<file path="src/rtl/apb_master_pkg.sv">
// Shared constants for apb_master: FSM state encoding and APB slave select codes.
package apb_master_pkg;

   localparam logic [1:0] ST_IDLE   = 2'd0;
   localparam logic [1:0] ST_SETUP  = 2'd1;
   localparam logic [1:0] ST_ACCESS = 2'd2;

   localparam logic [1:0] PSEL_GPIO = 2'b01;
   localparam logic [1:0] PSEL_UART = 2'b10;

endpackage

</file>
<file path="src/rtl/apb_master_if.sv">
// APB bus bundle between apb_master (requester) and the GPIO/UART slaves.
interface apb_master_if #(
   parameter int unsigned ADDR_W = 32,
   parameter int unsigned DATA_W = 32,
   parameter int unsigned SEL_W  = 2
);

   logic [ADDR_W-1:0] pAdd;
   logic [DATA_W-1:0] pwData;
   logic [SEL_W-1:0]  psel;
   logic              pen;
   logic              pwr;
   logic [DATA_W-1:0] prdata;
   logic              pready;
   logic              pslverr;

   modport master (
      output pAdd, pwData, psel, pen, pwr,
      input  prdata, pready, pslverr
   );

   modport slave (
      input  pAdd, pwData, psel, pen, pwr,
      output prdata, pready, pslverr
   );

endinterface

</file>
<file path="src/rtl/apb_master_wait_timer.sv">
// ACCESS-phase wait counter; expired marks the LIMIT-th consecutive enabled cycle.
module apb_wait_timer #(
   parameter int unsigned LIMIT = 1024
) (
   input  logic clk,
   input  logic rst_n,
   input  logic clear,
   input  logic enable,
   output logic expired
);

   localparam int unsigned CW = $clog2(LIMIT + 1);

   logic [CW-1:0] count;

   always_ff @(posedge clk or negedge rst_n) begin
      if (!rst_n) begin
         count <= '0;
      end else if (clear) begin
         count <= '0;
      end else if (enable) begin
         count <= count + CW'(1);
      end
   end

   assign expired = enable && (count == CW'(LIMIT - 1));

endmodule

</file>
<file path="src/rtl/apb_master.sv">
// APB requester: one command -> SETUP+ACCESS transfer -> one-cycle response.
// Optional ACCESS timeout abort is enabled by defining APB_TIMEOUT_EN.
module apb_master
   import apb_master_pkg::*;
#(
   parameter int unsigned ADDR_W         = 32,
   parameter int unsigned DATA_W         = 32,
   parameter int unsigned SEL_W          = 2,
   parameter int unsigned TIMEOUT_CYCLES = 1024
) (
   input  logic              clk,
   input  logic              rst_n,
   input  logic              cmd_valid,
   output logic              cmd_ready,
   input  logic              cmd_wr,
   input  logic [SEL_W-1:0]  cmd_psel,
   input  logic [ADDR_W-1:0] cmd_addr,
   input  logic [DATA_W-1:0] cmd_wdata,
   output logic              rsp_valid,
   output logic [DATA_W-1:0] rsp_rdata,
   output logic              rsp_err,
   output logic              rsp_timeout,
   apb_master_if.master      bus
);

   logic [1:0] state;
   logic       expired;

   if (TIMEOUT_CYCLES < 1) begin : g_bad_timeout
      $error("apb_master: TIMEOUT_CYCLES must be >= 1");
   end

`ifdef APB_TIMEOUT_EN
   apb_wait_timer #(.LIMIT(TIMEOUT_CYCLES)) u_wait_timer (
      .clk     (clk),
      .rst_n   (rst_n),
      .clear   (state != ST_ACCESS),
      .enable  (state == ST_ACCESS),
      .expired (expired)
   );
`else
   assign expired = 1'b0;
`endif

   assign cmd_ready = (state == ST_IDLE);

   // The bus registers double as the command latch: they hold the accepted
   // command stable from SETUP through the end of ACCESS.
   always_ff @(posedge clk or negedge rst_n) begin
      if (!rst_n) begin
         state       <= ST_IDLE;
         bus.pAdd    <= '0;
         bus.pwData  <= '0;
         bus.psel    <= '0;
         bus.pen     <= 1'b0;
         bus.pwr     <= 1'b0;
         rsp_valid   <= 1'b0;
         rsp_rdata   <= '0;
         rsp_err     <= 1'b0;
         rsp_timeout <= 1'b0;
      end else begin
         rsp_valid <= 1'b0;
         case (state)
            ST_IDLE: begin
               if (cmd_valid) begin
                  if ($countones(cmd_psel) == 1) begin
                     state      <= ST_SETUP;
                     bus.psel   <= cmd_psel;
                     bus.pAdd   <= cmd_addr;
                     bus.pwr    <= cmd_wr;
                     bus.pwData <= cmd_wr ? cmd_wdata : '0;
                  end else begin
                     rsp_valid   <= 1'b1;
                     rsp_err     <= 1'b1;
                     rsp_timeout <= 1'b0;
                     rsp_rdata   <= '0;
                  end
               end
            end
            ST_SETUP: begin
               bus.pen <= 1'b1;
               state   <= ST_ACCESS;
            end
            ST_ACCESS: begin
               // pready on the final counted cycle takes priority over the abort.
               if (bus.pready) begin
                  state       <= ST_IDLE;
                  bus.psel    <= '0;
                  bus.pen     <= 1'b0;
                  rsp_valid   <= 1'b1;
                  rsp_err     <= bus.pslverr;
                  rsp_timeout <= 1'b0;
                  rsp_rdata   <= bus.pwr ? '0 : bus.prdata;
               end else if (expired) begin
                  state       <= ST_IDLE;
                  bus.psel    <= '0;
                  bus.pen     <= 1'b0;
                  rsp_valid   <= 1'b1;
                  rsp_err     <= 1'b1;
                  rsp_timeout <= 1'b1;
                  rsp_rdata   <= '0;
               end
            end
            default: state <= ST_IDLE;
         endcase
      end
   end

endmodule

</file>
<file path="src/flat_wrapper.sv">
// flat-port wrapper written by rule: the top's interface ports become plain ports
module apb_master_flat import apb_master_pkg::*;
#(
   parameter int unsigned ADDR_W         = 32,
   parameter int unsigned DATA_W         = 32,
   parameter int unsigned SEL_W          = 2,
   parameter int unsigned TIMEOUT_CYCLES = 1024
)
  (clk, rst_n, cmd_valid, cmd_ready, cmd_wr, cmd_psel, cmd_addr, cmd_wdata, rsp_valid, rsp_rdata, rsp_err, rsp_timeout, bus_pAdd, bus_pwData, bus_psel, bus_pen, bus_pwr, bus_prdata, bus_pready, bus_pslverr);
  apb_master_if #(.ADDR_W(ADDR_W), .DATA_W(DATA_W), .SEL_W(SEL_W)) bus_i ();
  input  logic clk;
  input  logic rst_n;
  input  logic cmd_valid;
  output logic cmd_ready;
  input  logic cmd_wr;
  input  logic [SEL_W-1:0] cmd_psel;
  input  logic [ADDR_W-1:0] cmd_addr;
  input  logic [DATA_W-1:0] cmd_wdata;
  output logic rsp_valid;
  output logic [DATA_W-1:0] rsp_rdata;
  output logic rsp_err;
  output logic rsp_timeout;
  output wire logic [$bits(bus_i.pAdd)-1:0] bus_pAdd;
  output wire logic [$bits(bus_i.pwData)-1:0] bus_pwData;
  output wire logic [$bits(bus_i.psel)-1:0] bus_psel;
  output wire logic [$bits(bus_i.pen)-1:0] bus_pen;
  output wire logic [$bits(bus_i.pwr)-1:0] bus_pwr;
  input wire logic [$bits(bus_i.prdata)-1:0] bus_prdata;
  input wire logic [$bits(bus_i.pready)-1:0] bus_pready;
  input wire logic [$bits(bus_i.pslverr)-1:0] bus_pslverr;
  assign bus_pAdd = bus_i.pAdd;
  assign bus_pwData = bus_i.pwData;
  assign bus_psel = bus_i.psel;
  assign bus_pen = bus_i.pen;
  assign bus_pwr = bus_i.pwr;
  assign bus_i.prdata = bus_prdata;
  assign bus_i.pready = bus_pready;
  assign bus_i.pslverr = bus_pslverr;
  apb_master #(.ADDR_W(ADDR_W), .DATA_W(DATA_W), .SEL_W(SEL_W), .TIMEOUT_CYCLES(TIMEOUT_CYCLES)) u_core (.clk(clk), .rst_n(rst_n), .cmd_valid(cmd_valid), .cmd_ready(cmd_ready), .cmd_wr(cmd_wr), .cmd_psel(cmd_psel), .cmd_addr(cmd_addr), .cmd_wdata(cmd_wdata), .rsp_valid(rsp_valid), .rsp_rdata(rsp_rdata), .rsp_err(rsp_err), .rsp_timeout(rsp_timeout), .bus(bus_i));
endmodule
</file>
<file path="config.mk">
export PLATFORM = ihp-sg13g2
export DESIGN_NAME = apb_master_flat
export DESIGN_NICKNAME = d
export VERILOG_FILES = /design/src/rtl/apb_master_pkg.sv /design/src/rtl/apb_master_if.sv /design/src/rtl/apb_master_wait_timer.sv /design/src/rtl/apb_master.sv /design/src/flat_wrapper.sv
export SDC_FILE = /design/constraint.sdc
export NUM_CORES = 1
export LEC_CHECK = 0
export BUFFER_PORTS_ARGS = -buffer_cell sg13g2_buf_4
export CAP_MARGIN = 15
export CORE_UTILIZATION = 52
export DETAILED_ROUTE_END_ITERATION = 10
export GPL_ROUTABILITY_DRIVEN = 0
export GPL_TIMING_DRIVEN = 0
export PLACE_DENSITY = 0.87
export SLEW_MARGIN = 20
export SYNTH_ARGS = -nofsm -noshare
export SYNTH_HDL_FRONTEND = slang
export SYNTH_SLANG_ARGS = --single-unit
</file>
<file path="constraint.sdc">
create_clock -name clk -period 1.84 [get_ports clk]
set_clock_uncertainty 0.15 [all_clocks]
set_input_delay 0.368 -clock clk [delete_from_list [all_inputs] [get_ports clk]]
set_output_delay 0.368 -clock clk [all_outputs]
set_load 0.05 [all_outputs]
</file>
==> results of run 1 <==
-- flip-flops by register name, summed over array words and instances (netlist names) --
name	flops
u_core.bus.pen	1
u_core.bus.pwr	1
u_core.state	2
u_core.bus.pAdd	32
u_core.rsp_rdata	32
u_core.bus.pwData	32
u_core.rsp_valid	1
u_core.rsp_err	1
u_core.bus.psel	2
-- Yosys cell counts --
library cell  count
inv_1             4
nor2_1            1
mux2_2            4
mux2_1           62
nand3_1           3
nand2b_1          2
nand2b_2          1
a21oi_1           1
nand2_1          65
buf_2             3
xor2_1            1
buf_1             8
nor2_2            2
o21ai_1          37
buf_4             6
tielo             1
and2_1           32
buf_8             4
buf_16            3
or2_1             1
dfrbpq_1        104
-- power breakdown --
group / switching, uW / internal [uW]
Clock: 536 / 669
Sequential: 219 / 3850
Combinational: 1470 / 1090
-- layout by cell type, fill, tap and decap left out, types with 4 or more instances in the layout --
cell / count
inv_1: 12
dfrbpq_1: 104
buf_4: 212
buf_1: 45
buf_8: 20
and2_1: 32
nand2_1: 65
o21ai_1: 37
mux2_2: 4
mux2_1: 62
-- layer usage --
layer	GRT usage, %	share of wire, %	vias to the layer above
Metal3	15.05	45	44
Metal2	24.52	54	1529
Metal4	0.1070	1.5	0
Metal5	0	0	-
Metal1	-	-	1758
-- cell families (layout without fill, tap and decap cells) --
family          count (synthesis)  in the layout
xor+xnor                        1              1
buf+inv                        28            295
compound gates                 38             38
flops                         104            104
other cells                     1              1
simple gates                  107            107
mux                            66             66
-- through the flow --
stage	worst slack (ns)	TNS (ns)
2_1_floorplan	0.5723	0
3_3_place_gp	0.4184	0
3_5_place_dp	-0.005488	-0.009030
4_1_cts	0.2653	0
5_1_grt	0.1794	0
6_report	0.2783	0
-- worst max-delay path by stage --
| stage | from | to | slack (ns) | cells after the start |
|---|---|---|---|---|
| 2_1_floorplan | u_core.state[1]$_DFFE_PN0P_ | u_core.rsp_rdata[10]$_DFFE_PN0P_ | 0.57 | 6 |
| 3_3_place_gp | rst_n | u_core.bus.pAdd[7]$_DFFE_PN0P_ | 0.42 | 1 |
| 3_5_place_dp | cmd_psel[0] | u_core.bus.pAdd[8]$_DFFE_PN0P_ | -0.005 | 9 |
| 4_1_cts | u_core.state[1]$_DFFE_PN0P_ | u_core.bus.pAdd[8]$_DFFE_PN0P_ | 0.27 | 8 |
| 5_1_grt | u_core.state[1]$_DFFE_PN0P_ | u_core.bus.pAdd[8]$_DFFE_PN0P_ | 0.18 | 8 |
| 6_report | u_core.state[1]$_DFFE_PN0P_ | u_core.bus.pAdd[8]$_DFFE_PN0P_ | 0.28 | 8 |
-- final cells by class --
type | instances | share of cell area, %
Timing Repair Buffer | 242 | 27.89
Sequential cell | 104 | 43.81
Clock inverter | 8 | 0.3744
Tie cell | 1 | 0.06240
Inverter | 4 | 0.1872
Multi-Input combinational cell | 212 | 20.84
Clock buffer | 17 | 3.370
Buffer | 24 | 3.463
==> run summary, run 1 <==
Tap Count - 0
DRT iter0 DRCs - 125
Worst hold start - bus_pready
Worst r2r dst - u_core.bus.pAdd[8]$_DFFE_PN0P_
CTS H-tree depth - 4
Yosys top cell by area - dfrbpq_1
Crit-path slowest cell - dfrbpq_1
Post-synth top area share - 64.08%
Clock root buffer master - buf_4
Syn avg cell area - 23.05 um^2
Num CTS Buffers - 17
Max-cap violations - 0
IO Count - 208
Die width - 158.7 um
DRT Metal2 WL - 9642 um
FILL cells - 589
Initial antenna violation count - 0
Outcome - finished, violations left
Die span in y - 158.7 um
Starting Density - 53.28%
Worst EP required - 1.90 ns
Cell family contributing the most delay on the critical path - buffers and inverters
ANT nets after route - 0
RSZ-0062 raised after global routing - false
Vias/cell - 5.443
WL/cell - 29.20 um
Postcts setup bufs - 0
Post-Synthesis Cells - 345
Post-Place Cells - 587
Min cycle time layout - 1.562 ns
Setup slack, reg-to-reg - 0.28 ns
Sequential-to-total area share from yosys stat - 64.08%
Ant. Diodes - 0
Arr. time, crit path - 1.62 ns
Final nets - 710
Core Util, Final - 77.94%
#FFs+latches synth - 104
Routed via count - 3331
Post-Syn Nets - 449
CP max FO - 8
Post-synthesis xor/xnor area fraction - 0.1826%
Max VDD drop - 0.02182 V
Mux cell area share after synthesis - 15.15%
Metal3 routed WL - 7956 um
Final HPWL DP - 15030 um
Tcrit/Tclk final - 84.87%
WHS Endpoint - u_core.state[1]$_DFFE_PN0P_
Slew Limit Headroom - 90.15%
Max Buffers Root-to-Sink - 2
Pins over their fanout limit - 1
Endpoints failing hold - 0
Worst-margin pin slew - 0.2471 ns
DP Area - 11190 um^2
Hold depth - 2
I/O Buffers - 205
All-layer global routing usage - 9.635%
Reg2Reg Depth - 8
Worst Setup End Kind - flip-flop
DRC errors left - 0
Row count - 32
Hold_ws - 0.04366 ns
Routed wl Metal4 - 272 um
Synth Cell Area - 7951 um^2
Synth cell types - 21
Leak - 0.3206 uW
Drt total wl - 17870 um
Final Max Slew Viols - 0
Cts repair resizes - 0
Fraction of layout cells with a size suffix above 1 - 40.03%
Fin area - 11630 um^2
FF+latch area - 5095 um^2
Compound-Gate Fraction of Synth Area - 4.336%
GR Overflow Total - 0
Violated checks - max-fanout violations
Drt pass-1 iters - 4
Top cells by area, synth - dfrbpq_1, mux2_1, nand2_1
Largest family of logic cells by synthesized area - multiplexers
TritonCTS clock tree - built
P per Cell Area - 673.9 nW/um^2
Max incr delay on CP - 0.24 ns
Final Power - 7837 uW
Die area - 25170 um^2
Final setup viols - 0
YS warnings - 1
Worst-path cell chain - nor2_2 > nand3_1 > buf_2 > buf_8 > buf_1 > buf_8 > buf_1 > mux2_1
Synth-to-Final Area Change - 46.28%
CP Buf/Inv Count - 5
First-pass GRT wire length - 27250 um
Worst reg2reg startpoint - u_core.state[1]$_DFFE_PN0P_
Clk Latency, worst-skew pair - 0.33 ns
TritonCTS Sinks - 104
HP Class - input pin to flip-flop
Startpoint type of the worst setup path - flip-flop
Clock transition at path regs - 0.04 ns
Fin cells - 612
Multi-input gate area - 2424 um^2
Fmax - 640.3 MHz
Core Region - 14920 um^2
Cts-stage hold buffer count - 0
Largest net degree at the start of global routing - 17
Setup CP Type - flip-flop to flip-flop
Post-synthesis simple-gate area fraction - 10.82%
Vias in the first global route - 3612
(Power assumes the default switching activity.)
==> inputs of run 2 (changes only) <==
--- a/config.mk
+++ b/config.mk
@@ -7,11 +7,11 @@
 export LEC_CHECK = 0
 export BUFFER_PORTS_ARGS = -buffer_cell sg13g2_buf_4
 export CAP_MARGIN = 15
-export CORE_UTILIZATION = 52
+export CORE_UTILIZATION = 48
 export DETAILED_ROUTE_END_ITERATION = 10
 export GPL_ROUTABILITY_DRIVEN = 0
 export GPL_TIMING_DRIVEN = 0
-export PLACE_DENSITY = 0.87
+export PLACE_DENSITY = 0.81
 export SLEW_MARGIN = 20
 export SYNTH_ARGS = -nofsm -noshare
 export SYNTH_HDL_FRONTEND = slang
==> constraint.sdc (replaced) <==
create_clock -name clk -period 1.5 [get_ports clk]
set_clock_uncertainty 0.15 [all_clocks]
set_input_delay 0.3 -clock clk [delete_from_list [all_inputs] [get_ports clk]]
set_output_delay 0.3 -clock clk [all_outputs]
set_load 0.05 [all_outputs]
==> run 2 against run 1 <==
Compared with the run above:
- the flow still finishes with violations (max-fanout violations)
- clock power is 24% higher
- power is 25% higher
- die area is 6.5% higher
- critical path type unchanged
- highest routed layer unchanged
==> run summary, run 2 (synthesis gave the netlist of run 1 again) <==
Core Region - 15990 um^2 (+7.1%)
Vias/cell - 5.480 (+0.68%)
Drt total wl - 20850 um (+17%)
DP Worst Slack - -0.3000 ns (-0.2945 ns)
All-layer global routing usage - 10.31% (+0.67 points)
Drt pass-1 iters - 4 (unchanged)
Min cycle time layout - 1.402 ns (-0.1596 ns)
Ant. Diodes - 0 (unchanged)
First-pass GRT wire length - 30070 um (+10%)
TritonCTS clock tree - built
IO Count - 208 (unchanged)
Die span in y - 163.7 um (+3.2%)
Largest net degree at the start of global routing - 17 (unchanged)
Crit-path slowest cell - dfrbpq_2
RSZ-0062 raised after global routing - false
Synth-to-Final Area Change - 60.04%
Worst-path cell chain - nor2_2 > nand3_1 > buf_2 > buf_8 > buf_2 > buf_8 > buf_2 > mux2_1
FILL cells - 556 (-5.6%)
CTS H-tree depth - 4 (unchanged)
Tap Count - 0 (unchanged)
Fin area - 12720 um^2 (+9.4%)
Row count - 33 (+3.1%)
Leak - 0.3520 uW (+9.8%)
Startpoint type of the worst setup path - flip-flop
Final HPWL DP - 14960 um (-0.48%)
Max-cap violations - 0 (unchanged)
TritonCTS Sinks - 104 (unchanged)
Reg2Reg Depth - 8 (unchanged)
DP Area - 11190 um^2 (about the same)
Fin cells - 677 (+11%)
Arr. time, crit path - 1.46 ns (-0.16 ns)
Core Util, Final - 79.59% (+1.7 points)
Routed via count - 3710 (+11%)
Num CTS Buffers - 17 (unchanged)
GR Overflow Total - 0 (unchanged)
Worst Setup End Kind - flip-flop
Max Buffers Root-to-Sink - 2 (unchanged)
Clk Latency, worst-skew pair - 0.33 ns (about the same)
Hold_ws - 0.04289 ns (-0.0007700 ns)
Outcome - finished, violations left
Clock root buffer master - buf_4
Pins over their fanout limit - 1 (unchanged)
Most frequent cells in the layout - buf_4, dfrbpq_1, dlygate4sd3_1, nand2_1, mux2_1
DRT iter0 DRCs - 135 (+8.0%)
Routed wl Metal4 - 556 um (+100%)
P per Cell Area - 771.2 nW/um^2 (+14%)
Hold depth - 2 (unchanged)
Highest metal used - Metal4
ANT nets after route - 0 (unchanged)
Most Frequent Cell on Critical Path - buf_2
Max incr delay on CP - 0.21 ns (-0.03 ns)
Fmax - 713.2 MHz (+11%)
CP max FO - 8 (unchanged)
Worst EP required - 1.56 ns (-0.34 ns)
Biggest regs - u_core.bus.pAdd x32, u_core.bus.pwData x32, u_core.rsp_rdata x32
Max VDD drop - 0.008701 V (-60%)
I/O Buffers - 205 (unchanged)
Metal3 routed WL - 8711 um (+9.5%)
HP Class - input pin to flip-flop
Worst-margin pin slew - 0.2441 ns (-0.002975 ns)
Clock transition at path regs - 0.04 ns (about the same)
Most common cell after layout, fill and taps aside - buf_4
Slew Limit Headroom - 90.26% (+0.12 points)
Starting Density - 49.73% (-3.5 points)
Postcts setup bufs - 0 (unchanged)
Final nets - 775 (+9.2%)
Die width - 163.7 um (+3.2%)
Post-Place Cells - 586 (-0.17%)
Setup CP Type - flip-flop to flip-flop
Endpoints failing hold - 0 (unchanged)
Final WS setup - 0.09794 ns (-0.1804 ns)
WL/cell - 30.80 um (+5.5%)
Final Max Slew Viols - 0 (unchanged)
Die area - 26800 um^2 (+6.5%)
DRT Metal2 WL - 11580 um (+20%)
Violated checks - max-fanout violations
Vias in the first global route - 3921 (+8.6%)
Initial antenna violation count - 0 (unchanged)
Fraction of layout cells with a size suffix above 1 - 38.11% (-1.9 points)
Tcrit/Tclk final - 93.47% (+8.6 points)
DRC errors left - 0 (unchanged)
Final setup viols - 0 (unchanged)
==> run 2: routing by layer <==
metal | vias up | track usage [%]
Metal5 | - | 0
Metal4 | 0 | 0.1370
Metal3 | 78 | 15.49
Metal2 | 1743 | 26.88
Metal1 | 1889 | -
==> run 2: path summary, 6_finish.rpt <==
kind,endpoint,slack (ns),from
setup / recovery,u_core.bus.pAdd[11]$_DFFE_PN0P_,0.1,u_core.state[1]$_DFFE_PN0P_
hold / removal,u_core.bus.pAdd[0]$_DFFE_PN0P_,0.04,cmd_addr[0]
setup reg to reg,u_core.bus.pAdd[11]$_DFFE_PN0P_,0.1,u_core.state[1]$_DFFE_PN0P_
hold reg to reg,u_core.bus.pwData[21]$_DFFE_PN0P_,0.14,u_core.bus.pwData[21]$_DFFE_PN0P_
max in group asynchronous,u_core.bus.pAdd[20]$_DFFE_PN0P_,0.16,rst_n
min in group asynchronous,u_core.rsp_valid$_DFF_PN0_,0.16,rst_n
==> run 2: power by group <==
part           switching (uW)  internal, uW  total [uW]
clock network             673           820        1490
registers                 288          4730        5020
logic                    1870          1430        3300
total                    2830          6980        9810
==> run 2: stage by stage <==
| step | TNS [ns] | power [uW] |
|---|---|---|
| 4_1_cts | 0 | 9792 |
| 6_report | 0 | 9813 |
| 2_1_floorplan | 0 | 6864 |
| 5_1_grt | 0 | 10150 |
| 3_3_place_gp | 0 | 8114 |
| 3_5_place_dp | -12.32 | 8210 |
==> run 2: critical path: cells and delay by family (launching register included) <==
family	cells	cell delay, ns
buffers and inverters	5	0.58
multiplexers	1	0.16
AND/OR/NAND/NOR	2	0.19
flip-flops	1	0.21
==> run 2: repair_timing <==
item	4_1_cts	5_1_grt
gates resized for setup	3	10
pin swaps	0	0
hold buffers	57	9
gates cloned	0	0
endpoints found under the setup margin	38	58
hold endpoints to repair	57	9
==> run 2: area by class of cell <==
type,count,area [um^2],area share [%]
multi-input combinational,212,2424,19.05
timing repair buffer,307,4336,34.08
tie,1,7.258,0.05704
sequential,104,5097,40.05
buffer,24,402.8,3.166
inverter,4,21.77,0.1711
clock buffer,17,391.9,3.080
clock inverter,8,43.55,0.3422
==> inputs of run 3 (changes only) <==
--- a/config.mk
+++ b/config.mk
@@ -7,11 +7,12 @@
 export LEC_CHECK = 0
 export BUFFER_PORTS_ARGS = -buffer_cell sg13g2_buf_4
 export CAP_MARGIN = 15
-export CORE_UTILIZATION = 48
+export CORE_MARGIN = 20
+export CORE_UTILIZATION = 40
 export DETAILED_ROUTE_END_ITERATION = 10
 export GPL_ROUTABILITY_DRIVEN = 0
 export GPL_TIMING_DRIVEN = 0
-export PLACE_DENSITY = 0.81
+export PLACE_DENSITY = 0.69
 export SLEW_MARGIN = 20
 export SYNTH_ARGS = -nofsm -noshare
 export SYNTH_HDL_FRONTEND = slang
==> run 3 against run 2 <==
Compared with the run above:
- the run still ends with max-fanout violations unresolved
- fmax hardly changed
- power grew 7.7%
- global-route usage is 2.4 points lower
- sequential cell count unchanged
- critical path depth is the same
- clock power rose by 62%
- design area shrank 5.6%
- core utilization shrank 17 points
- worst setup slack is essentially flat
==> run summary, run 3 (synthesis gave the netlist of run 1 again) <==
GR Overflow Total - 0 (unchanged)
Core Region - 19140 um^2 (+20%)
Ant. Diodes - 0 (unchanged)
Synth-to-Final Area Change - 51.09%
Biggest regs - u_core.bus.pAdd x32, u_core.bus.pwData x32, u_core.rsp_rdata x32
Worst hold start - cmd_wdata[29]
WL/cell - 31.13 um (+1.1%)
Die area - 32760 um^2 (+22%)
Final nets - 710 (-8.4%)
Clock network fraction of total power - 22.8% (+7.6 points)
Sequential Power Share - 47.4% (-3.7 points)
Initial antenna violation count - 0 (unchanged)
Vias/cell - 5.384 (-1.8%)
Min cycle time layout - 1.402 ns (+0.00004080 ns)
Num CTS Buffers - 17 (unchanged)
Routed via count - 3295 (-11%)
Outcome - finished, violations left
Drt total wl - 19050 um (-8.6%)
First-pass GRT wire length - 28510 um (-5.2%)
Max-cap violations - 0 (unchanged)
Core Util, Final - 62.77% (-17 points)
Hold depth - 3 (+1)
I/O Buffers - 205 (unchanged)
Max Buffers Root-to-Sink - 2 (unchanged)
RSZ-0062 raised after global routing - false
Die width - 181.0 um (+11%)
Clk Latency, worst-skew pair - 0.29 ns (-0.04 ns)
All-layer global routing usage - 7.897% (-2.4 points)
Clock transition at path regs - 0.03 ns (about the same)
Row count - 36 (+9.1%)
ANT nets after route - 0 (unchanged)
Startpoint type of the worst setup path - flip-flop
DP Worst Slack - -0.3187 ns (-0.01871 ns)
Endpoints failing hold - 0 (unchanged)
Worst r2r dst - u_core.bus.pwData[18]$_DFFE_PN0P_
DRT iter0 DRCs - 68 (-50%)
Largest net degree at the start of global routing - 17 (unchanged)
Final setup viols - 0 (unchanged)
Setup CP Type - flip-flop to flip-flop
Switching power - 2882 uW (+1.8%)
Fmax - 713.2 MHz (about the same)
Drt pass-1 iters - 4 (unchanged)
Slew Limit Headroom - 89.95% (-0.32 points)
Tap Count - 0 (unchanged)
Final HPWL DP - 15890 um (+6.2%)
Pins over their fanout limit - 1 (unchanged)
Tcrit/Tclk final - 93.47% (about the same)
TritonCTS Sinks - 104 (unchanged)
Worst reg2reg startpoint - u_core.state[1]$_DFFE_PN0P_
Fraction of layout cells with a size suffix above 1 - 41.50% (+3.4 points)
Violated checks - max-fanout violations
TritonCTS clock tree - built
Postcts setup bufs - 0 (unchanged)
Worst EP required - 1.51 ns (-0.05 ns)
Setup slack, reg-to-reg - 0.1 ns (about the same)
Die span in y - 181.0 um (+11%)
Clock root buffer master - buf_8
CTS H-tree depth - 4 (unchanged)
Hold_ws - 0.02772 ns (-0.01517 ns)
WHS Endpoint - u_core.bus.pwData[29]$_DFFE_PN0P_
HP Class - input pin to flip-flop
Worst Setup End Kind - flip-flop
Leak - 0.5663 uW (+61%)
Most frequent cells in the layout - buf_4, dfrbpq_1, nand2_1, mux2_1, o21ai_1
Switching share of power - 27.27% (-1.6 points)
Arr. time, crit path - 1.41 ns (-0.05 ns)
Reg2Reg Depth - 8 (unchanged)
Vias in the first global route - 3762 (-4.1%)
P per Cell Area - 879.8 nW/um^2 (+14%)
Final WS setup - 0.09789 ns (-0.00004080 ns)
Final Max Slew Viols - 0 (unchanged)
IO Count - 208 (unchanged)
Internal power - 7687 uW (+10%)
Combinational Power Share - 29.8% (-3.9 points)
Max VDD drop - 0.02099 V (+140%)
Starting Density - 41.54% (-8.2 points)
Most common cell after layout, fill and taps aside - buf_4
CP max FO - 8 (unchanged)
Worst-margin pin slew - 0.2521 ns (+0.007962 ns)
DRC errors left - 0 (unchanged)
[run 3: final cells by class]
class / instances / area, um^2
Clock inverter: 8 / 43.55
Sequential cell: 104 / 5095
Buffer: 24 / 402.8
Inverter: 4 / 21.77
Multi-Input combinational cell: 212 / 2424
Clock buffer: 17 / 749.3
Fill cell: 927 / 7125
Tie cell: 1 / 7.258
Timing Repair Buffer: 242 / 3270
[run 3: critical path, cell delays in order, from the launching register on]
cell,delay [ns]
dfrbpq_1,0.22
nor2_2,0.10
nand3_1,0.09
buf_2,0.11
buf_8,0.08
buf_2,0.13
buf_4,0.11
buf_1,0.15
o21ai_1,0.13
[run 3: timing repair]
| item | 4_1_cts | 5_1_grt |
|---|---|---|
| hold buffers | 1 | 0 |
| resized for setup | 3 | 6 |
| setup endpoints to repair | 41 | 30 |
| cloned | 0 | 0 |
| pin swaps | 0 | 0 |
| endpoints found under the hold margin | 1 | 0 |
[run 3: worst max path at each step]
| stage | start | endpoint | cells past startpoint |
|---|---|---|---|
| after floorplan | u_core.state[1]$_DFFE_PN0P_ | u_core.rsp_rdata[10]$_DFFE_PN0P_ | 6 |
| after global placement | rst_n | u_core.bus.pAdd[7]$_DFFE_PN0P_ | 1 |
| after detailed placement | cmd_psel[0] | u_core.bus.pAdd[13]$_DFFE_PN0P_ | 9 |
| after CTS | u_core.state[0]$_DFFE_PN0P_ | u_core.rsp_rdata[29]$_DFFE_PN0P_ | 7 |
| after global routing | u_core.state[1]$_DFFE_PN0P_ | u_core.bus.pwData[18]$_DFFE_PN0P_ | 8 |
| final | u_core.state[1]$_DFFE_PN0P_ | u_core.bus.pwData[18]$_DFFE_PN0P_ | 8 |
[run 3: layer usage]
layer	track usage (%)	up-vias	wire [um]
Metal1	-	1765	-
Metal2	19.62	1499	10140
Metal3	12.73	31	8694
Metal4	0	0	210
Metal5	0	-	0
[run 3: power by group through the flow]
stage          registers, uW  logic (uW)  clock network, uW
2_1_floorplan           6150         713                  0
3_3_place_gp            5020        3120                  0
3_5_place_dp            5040        3190                  0
4_1_cts                 5020        3190               2460
5_1_grt                 5070        3310               2560
6_report                5010        3150               2410
[run 3: per-stage QoR]
step | total power (uW) | setup TNS [ns] | instance area (um^2) | std cells
after global routing | 10930 | 0 | 12010 | 612
after floorplan | 6864 | 0 | 7951 | 345
after CTS | 10670 | 0 | 12000 | 612
after detailed placement | 8227 | -14.04 | 11190 | 586
after global placement | 8144 | 0 | 10930 | 550
final | 10570 | 0 | 12010 | 612
